File: src/rtl/uart_pkg.sv
//------------------------------------------------------------------------------
// uart_pkg : receiver state encoding and parity-sense constants
// Rev 1.0
//------------------------------------------------------------------------------
`default_nettype none

package uart_pkg;

  typedef enum logic [2:0] {
    IDLE  = 3'd0,
    START = 3'd1,
    DATA  = 3'd2,
    PAR   = 3'd3,
    STOP  = 3'd4,
    HOLD  = 3'd5
  } rx_state_t;

  localparam int PAR_EVEN = 0;
  localparam int PAR_ODD  = 1;

endpackage

`default_nettype wire

File: src/rtl/uart_rx_byte.sv
//------------------------------------------------------------------------------
// uart_rx_byte : rxd synchroniser and oversampled bit engine (IDLE..STOP)
// Optional parity bit when UART_RX_PARITY_EN is defined.
// Rev 1.0
//------------------------------------------------------------------------------
`default_nettype none

module uart_rx_byte
  import uart_pkg::*;
#(
  parameter int DBIT       = 8,
  parameter int OVS        = 16,
  parameter int PARITY_ODD = PAR_EVEN
) (
  input  logic            clk,
  input  logic            rst,
  input  logic            en,
  input  logic            tick,
  input  logic            rxd,
  input  logic            hold,
  output logic [DBIT-1:0] byte_data,
  output logic            byte_valid,
  output logic            frame_err,
  output logic            par_err,
  output logic            busy
);

  localparam int OW = $clog2(OVS);
  localparam int BW = $clog2(DBIT + 1);
  localparam logic [OW-1:0] c_half     = OW'(OVS / 2 - 1);
  localparam logic [OW-1:0] c_full     = OW'(OVS - 1);
  localparam logic [BW-1:0] c_last_bit = BW'(DBIT - 1);

  logic [1:0]      r_sync;
  logic            w_rxd_s;
  rx_state_t       r_state, w_state_nxt;
  logic [OW-1:0]   r_ov, w_ov_nxt;
  logic [BW-1:0]   r_bit, w_bit_nxt;
  logic [DBIT-1:0] r_shift, w_shift_nxt;
  logic            r_par_bad, w_par_bad_nxt;

  assign w_rxd_s = r_sync[1];

  always_ff @(posedge clk or posedge rst) begin
    if (rst) begin
      r_sync    <= 2'b11;
      r_state   <= IDLE;
      r_ov      <= '0;
      r_bit     <= '0;
      r_shift   <= '0;
      r_par_bad <= 1'b0;
    end else begin
      r_sync    <= {r_sync[0], rxd};
      r_state   <= w_state_nxt;
      r_ov      <= w_ov_nxt;
      r_bit     <= w_bit_nxt;
      r_shift   <= w_shift_nxt;
      r_par_bad <= w_par_bad_nxt;
    end
  end

  always_comb begin
    w_state_nxt   = r_state;
    w_ov_nxt      = r_ov;
    w_bit_nxt     = r_bit;
    w_shift_nxt   = r_shift;
    w_par_bad_nxt = r_par_bad;
    byte_valid    = 1'b0;
    frame_err     = 1'b0;
    par_err       = 1'b0;
    if (!en) begin
      w_state_nxt   = IDLE;
      w_ov_nxt      = '0;
      w_bit_nxt     = '0;
      w_par_bad_nxt = 1'b0;
    end else if (tick) begin
      case (r_state)
        IDLE: begin
          // hold keeps the engine parked while a finished frame awaits hand-off
          if (!hold && !w_rxd_s) begin
            w_state_nxt = START;
            w_ov_nxt    = '0;
          end
        end
        START: begin
          if (r_ov == c_half) begin
            w_ov_nxt    = '0;
            w_bit_nxt   = '0;
            w_state_nxt = w_rxd_s ? IDLE : DATA;
          end else begin
            w_ov_nxt = r_ov + 1'b1;
          end
        end
        DATA: begin
          if (r_ov == c_full) begin
            w_shift_nxt = {w_rxd_s, r_shift[DBIT-1:1]};
            w_ov_nxt    = '0;
            w_bit_nxt   = r_bit + 1'b1;
            if (r_bit == c_last_bit) begin
`ifdef UART_RX_PARITY_EN
              w_state_nxt = PAR;
`else
              w_state_nxt = STOP;
`endif
            end
          end else begin
            w_ov_nxt = r_ov + 1'b1;
          end
        end
`ifdef UART_RX_PARITY_EN
        PAR: begin
          if (r_ov == c_full) begin
            w_par_bad_nxt = (w_rxd_s != ((^r_shift) ^ (PARITY_ODD != 0)));
            w_ov_nxt      = '0;
            w_state_nxt   = STOP;
          end else begin
            w_ov_nxt = r_ov + 1'b1;
          end
        end
`endif
        STOP: begin
          if (r_ov == c_full) begin
            frame_err     = !w_rxd_s;
            par_err       = r_par_bad;
            byte_valid    = w_rxd_s && !r_par_bad;
            w_par_bad_nxt = 1'b0;
            w_ov_nxt      = '0;
            w_state_nxt   = IDLE;
          end else begin
            w_ov_nxt = r_ov + 1'b1;
          end
        end
        default: w_state_nxt = IDLE;
      endcase
    end
  end

`ifndef UART_RX_PARITY_EN
  logic w_unused_par;
  assign w_unused_par = (PARITY_ODD != 0);
`endif

  assign byte_data = r_shift;
  assign busy      = (r_state != IDLE);

endmodule

`default_nettype wire

File: src/rtl/uart_rx_frame.sv
//------------------------------------------------------------------------------
// uart_rx_frame : oversampling UART receiver assembling NBYTES chars per frame
// Parity support compiled in with UART_RX_PARITY_EN.
// Rev 1.0
//------------------------------------------------------------------------------
`default_nettype none

module uart_rx_frame
  import uart_pkg::*;
#(
  parameter int DBIT       = 8,
  parameter int OVS        = 16,
  parameter int NBYTES     = 3,
  parameter int PARITY_ODD = PAR_EVEN
) (
  input  logic                       clk,
  input  logic                       rst,
  input  logic                       en,
  input  logic                       tick,
  input  logic                       rxd,
  output logic [NBYTES*DBIT-1:0]     frame_data,
  output logic                       frame_valid,
  input  logic                       frame_ready,
  output logic                       frame_err,
  output logic                       par_err,
  output logic                       busy,
  output logic [$clog2(NBYTES)-1:0]  byte_cnt
);

  localparam int CW = $clog2(NBYTES);
  localparam logic [CW-1:0] c_last_slot = CW'(NBYTES - 1);

  logic [DBIT-1:0]        w_byte;
  logic                   w_byte_valid, w_ferr, w_perr, w_rx_busy;
  logic [DBIT-1:0]        r_slots [NBYTES-1];
  logic [NBYTES*DBIT-1:0] w_frame_nxt;
  logic [NBYTES*DBIT-1:0] r_frame_data;
  logic                   r_valid, r_frame_err, r_par_err;
  logic [CW-1:0]          r_cnt;

  uart_rx_byte #(
    .DBIT       (DBIT),
    .OVS        (OVS),
    .PARITY_ODD (PARITY_ODD)
  ) u_byte (
    .clk        (clk),
    .rst        (rst),
    .en         (en),
    .tick       (tick),
    .rxd        (rxd),
    .hold       (r_valid),
    .byte_data  (w_byte),
    .byte_valid (w_byte_valid),
    .frame_err  (w_ferr),
    .par_err    (w_perr),
    .busy       (w_rx_busy)
  );

  // Slots below the last; the last character goes straight into the frame word
  for (genvar i = 0; i < NBYTES - 1; i++) begin : g_slot
    always_ff @(posedge clk or posedge rst) begin
      if (rst)
        r_slots[i] <= '0;
      else if (w_byte_valid && r_cnt == CW'(i))
        r_slots[i] <= w_byte;
    end
    assign w_frame_nxt[i*DBIT +: DBIT] = r_slots[i];
  end
  assign w_frame_nxt[(NBYTES-1)*DBIT +: DBIT] = w_byte;

  always_ff @(posedge clk or posedge rst) begin
    if (rst) begin
      r_frame_data <= '0;
      r_valid      <= 1'b0;
      r_cnt        <= '0;
      r_frame_err  <= 1'b0;
      r_par_err    <= 1'b0;
    end else if (!en) begin
      r_valid     <= 1'b0;
      r_cnt       <= '0;
      r_frame_err <= 1'b0;
      r_par_err   <= 1'b0;
    end else begin
      r_frame_err <= w_ferr;
      r_par_err   <= w_perr;
      if (w_ferr || w_perr) begin
        r_cnt <= '0;
      end else if (w_byte_valid) begin
        if (r_cnt == c_last_slot) begin
          r_cnt        <= '0;
          r_valid      <= 1'b1;
          r_frame_data <= w_frame_nxt;
        end else begin
          r_cnt <= r_cnt + 1'b1;
        end
      end else if (r_valid && frame_ready) begin
        r_valid <= 1'b0;
      end
    end
  end

  assign frame_data  = r_frame_data;
  assign frame_valid = r_valid;
  assign frame_err   = r_frame_err;
  assign par_err     = r_par_err;
  assign byte_cnt    = r_cnt;
  assign busy        = w_rx_busy | r_valid;

endmodule

`default_nettype wire
File: config.mk
export PLATFORM = asap7
export DESIGN_NAME = uart_rx_frame
export DESIGN_NICKNAME = d
export VERILOG_FILES = /design/src/rtl/uart_pkg.sv /design/src/rtl/uart_rx_byte.sv /design/src/rtl/uart_rx_frame.sv
export SDC_FILE = /design/constraint.sdc
export NUM_CORES = 1
export LEC_CHECK = 0
export BUFFER_PORTS_ARGS = -buffer_cell BUFx2_ASAP7_75t_R
export CORE_MARGIN = 1
export CORE_UTILIZATION = 53
export CORNER = BC
export DETAILED_ROUTE_END_ITERATION = 7
export GPL_ROUTABILITY_DRIVEN = 0
export GPL_TIMING_DRIVEN = 0
export PLACE_DENSITY = 0.88
export SKIP_LAST_GASP = 1
export SYNTH_ARGS = -nofsm -noshare
export SYNTH_HDL_FRONTEND = slang
export SYNTH_SLANG_ARGS = --single-unit
export TNS_END_PERCENT = 100
File: constraint.sdc
# times in ps, capacitances in fF
create_clock -name clk -period 231 [get_ports clk]
set_input_delay 11.55 -clock clk [delete_from_list [all_inputs] [get_ports clk]]
set_output_delay 11.55 -clock clk [all_outputs]
set_load 2 [all_outputs]
==> reports/results.env <==
SYNTHDOMINANTAREACELLTYPE='DFFASRHQNx1_ASAP7_75t_R'
DP_HPWL_UM=565
SHARE_OF_CELLS_ABOVE_DRIVE_STRENGTH_1_PCT=33.5
MIN_PATH_TYPE='in2async'
NETLIST_INSTANCES=305
INITIAL_CORE_UTIL_PCT=54.2
TIMING.FINAL.HOLD_VIOLATIONS=0
UTIL_AFTER_LAYOUT_PCT=68.2
YOSYS_WARNINGS=1
SYNTH_SEQ_CELLS=65
GRT_USE_M3_PCT=17.6
ROUTED_WL_UM=808
DIE_WIDTH_UM=11.3
FMAXACHIEVABLE_MHz=4220
VIA_COUNT=3139
CP_MAX_FO=7
FIN_CRIT_SH_PCT=103
GLOBALROUTEM4UTIL_PCT=3.28
ROUTED_VIA_DENSITY=6.19
CP_DATA_ARRIVAL_TIME_PS=272
DIEHEIGHT_UM=11.3
CLOCK_LATENCY_PS=48
LAYOUT.FILLER_CELLS=409
GRT_SETUP_UNREPAIRED='yes'
DRT_FIRST_PASS_ITERS=2
YS_SEQ_AREA_SHARE_PCT=53.6
DIE-AREA_UM2=128
MAPPEDNETLISTAREA_UM2=46.0
DRV.MAX_CAP_VIOLATION_COUNT=0
YOSYS.AREA.TOP_TYPE_SHARE_PCT=53.6
TIMING_WORST_SLEW_PIN_VALUE_PS=99.7
CTS_INSERTED_BUFFERS=9
BOUNDARYPINS=36
CLOCK_PATH_BUFFERS=2
SETUP_VIOL=23
NUMBER_OF_ANTENNA_REPAIR_DIODES=0
CORE_REGION_AREA_UM2=84.8
WIRE_LENGTH_OF_THE_FIRST_GLOBAL_ROUTING_PASS_UM=1310
CTS_SINK_COUNT=65
ANTENNA_VIOLATING_NETS_POST_ROUTE=0
CRITICAL_PATH.STARTPOINT_TYPE='register'
GRT.BUSIEST_LAYER='M3'
TOTAL_GRT_OVERFLOW=0
SYNTHARSTFLOPSHARE_PCT=100
GLOBALROUTETOTALUTIL_PCT=8.07
PORT_BUFFERS=34
FIRST_ITER_VIOLATIONS=84
MAX_SLEW_MARGIN_PCT=68.8
POWER.TOTAL_uW=774
P_LEAK_nW=35.3
MULTIINPUTGATEAREA_UM2=18.5
SYNTH_AREA_LEADERS='DFFASRHQNx1_ASAP7_75t_R, AOI21x1_ASAP7_75t_R, AND2x2_ASAP7_75t_R, INVx1_ASAP7_75t_R, AND3x1_ASAP7_75t_R'
FINAL-MAX-SLEW-VIOLATION-COUNT=0
CLOCK_TREE_FROM_TRITONCTS='built'
MAXIMUM_NUMBER_OF_PINS_ON_ONE_NET_BEFORE_GLOBAL_ROUTE_REPAIR=41
FAILED_CHECKS='setup timing'
YS.FLOP_TYPE='DFFASRHQNx1_ASAP7_75t_R'
REGAREA_UM2=24.6
CTS_MAX_LEVEL=3
VDD_DROP_MAX_uV=3520
POST_SYN_AREA_PER_CELL_UM2=0.151
POWER.DENSITY_mW_PER_MM2=13400
PATH_CLK_SLEW_PS=27
CLOCK-SKEW-FINAL_PS=4.88
USE_M2_PCT=16.6
RUN_STATUS='complete, but fails checks'
FLOORPLAN.ROWS=34
GRT_PASS1_VIAS=2899
REMAINING_DRC_ERRORS=0
POST_SYNTHESIS_CELL_TYPE_COUNT=28
POST_DRT_WL_PER_CELL_UM=1.59
CLOCKROOTBUFFER='BUFx2_ASAP7_75t_R'
POSTLAYOUTSETUPSLACKWORST_PS=-6.13
LAYOUT_AREA_GROWTH_OVER_SYNTHESIS_PCT=25.7
PATH_CLASS='reg2reg'
FINALNETCOUNT=440
CRIT_PATH_END_KIND='register'
WORST_EP_REQUIRED_TIME_PS=265
FINAL_PERIOD_MINUS_WORST_SETUP_SLACK_PS=237
[critical path, cell delays in order (launching register included)]
cell and delay, ps:
DFFASRHQNx1_ASAP7_75t_R 50, OR4x1_ASAP7_75t_R 32, OR5x1_ASAP7_75t_R 32, BUFx3_ASAP7_75t_R 18, OR4x2_ASAP7_75t_R 45, BUFx6f_ASAP7_75t_R 21
AND2x2_ASAP7_75t_R 15, AOI21x1_ASAP7_75t_R 8
[per-stage QoR]
step           cell area [um2]  cells  setup TNS (ps)  hold WS (ps)  setup WS [ps]
2_1_floorplan             48.8    369               0          1.58         0.0557
3_3_place_gp              53.2    471            -276          12.6          -11.1
3_5_place_dp              53.6    472            -286          12.7          -11.1
4_1_cts                   56.6    505            -113        0.0183          -6.95
5_1_grt                   57.8    507            -239         0.210          -12.0
6_report                  57.8    507            -111         0.477          -6.13
[path summary, 6_finish.rpt]
kind / startpoint / endpoint / slack [ps] / cells after the start
min: rst / frame_data[1] / 0.5 / 4
min reg2reg: u_byte.r_sync[0] / u_byte.r_sync[1] / 32 / 1
max in group asynchronous: rst / u_byte.r_sync[0] / 146 / 5
max reg2reg: u_byte.r_ov[3] / frame_data[3] / -6 / 7
min in group clk: en / frame_valid / 1 / 4
max: u_byte.r_ov[3] / frame_data[3] / -6 / 7
[synth_stat cells (2+ instances only)]
| cell type | number |
|---|---|
| AND2x2_ASAP7_75t_R | 44 |
| AND3x1_ASAP7_75t_R | 20 |
| AND4x1_ASAP7_75t_R | 8 |
| AO21x1_ASAP7_75t_R | 10 |
| AO221x1_ASAP7_75t_R | 3 |
| AO32x1_ASAP7_75t_R | 2 |
| AOI21x1_ASAP7_75t_R | 50 |
| BUFx2_ASAP7_75t_R | 16 |
| BUFx3_ASAP7_75t_R | 4 |
| BUFx6f_ASAP7_75t_R | 3 |
| DFFASRHQNx1_ASAP7_75t_R | 65 |
| INVx1_ASAP7_75t_R | 44 |
| NAND2x1_ASAP7_75t_R | 5 |
| NOR2x1_ASAP7_75t_R | 8 |
| OAI21x1_ASAP7_75t_R | 2 |
| OAI22x1_ASAP7_75t_R | 2 |
| OR2x2_ASAP7_75t_R | 4 |
| OR3x1_ASAP7_75t_R | 3 |
| OR4x1_ASAP7_75t_R | 2 |
| OR5x1_ASAP7_75t_R | 2 |
[flip-flops by register name, indices dropped and copies added (netlist names), 2 cells and up]
name / count
u_byte.r_sync: 2
byte_cnt: 2
u_byte.r_state: 3
u_byte.r_ov: 4
frame_data: 24
u_byte.byte_data: 8
r_slots: 16
u_byte.r_bit: 4
[what timing repair did]
action | in CTS | in global routing
cloned | 1 | 1
hold buffers | 11 | 0
endpoints found under the setup margin | 38 | 42
endpoints found under the hold margin | 28 | 0
pin swaps | 2 | 3
resized for setup | 11 | 19
setup buffers | 5 | 2
[per-layer routing]
metal | routed length [um] | vias up
M1 | - | 1182
M6 | 0 | 0
M4 | 85 | 23
M7 | 0 | -
M2 | 267 | 1739
M5 | 21 | 0
M3 | 434 | 195
[where the power goes]
part / total, mW / internal, mW / switching (mW)
logic: 0.163 / 0.0649 / 0.0980
clock network: 0.257 / 0.0886 / 0.169
registers: 0.354 / 0.348 / 0.00539
total: 0.774 / 0.502 / 0.272
[cell usage in the layout (no fill, tap or decap), drive strengths merged]
master,Yosys,routed
BUF,23,87
DFFASRHQN,65,65
TIEHI,1,65
AOI21,50,50
INV,44,50
AND2,44,44
AND3,20,20
AO21,10,10
NOR2,8,8
AND4,8,8
NAND2,5,5
OR2,4,4
OR3,3,3
AO221,3,3
OR4,3,3
OAI22,2,2
OAI21,2,2
AO32,2,2
OR5,2,2
AO22,1,1
AOI221,1,1
XOR2,1,1
AND5,1,1
MAJ,1,1
TIELO,1,1
[kinds of logic (layout without fill, tap and decap cells)]
group	after synthesis	in the layout	share of synthesized area [%]
buffers and inverters	67	137	8.44
AO/OA/AOI/OAI	71	71	17.9
flip-flops	65	65	53.6
adder cells (fa/ha/maj)	1	1	0.285
XOR/XNOR	1	1	0.349
other	2	66	0.190
AND/OR/NAND/NOR	98	98	19.2
[final cells by class]
type	count	share of cell area (%)
Buffer	22	3.28
Clock buffer	10	1.44
Clock inverter	6	0.883
Inverter	44	3.36
Multi-Input combinational cell	171	32.1
Sequential cell	65	42.6
Tap cell	68	3.43
Tie cell	66	4.99
Timing Repair Buffer	55	7.90
Note: power is estimated with default switching activity, not from simulation.
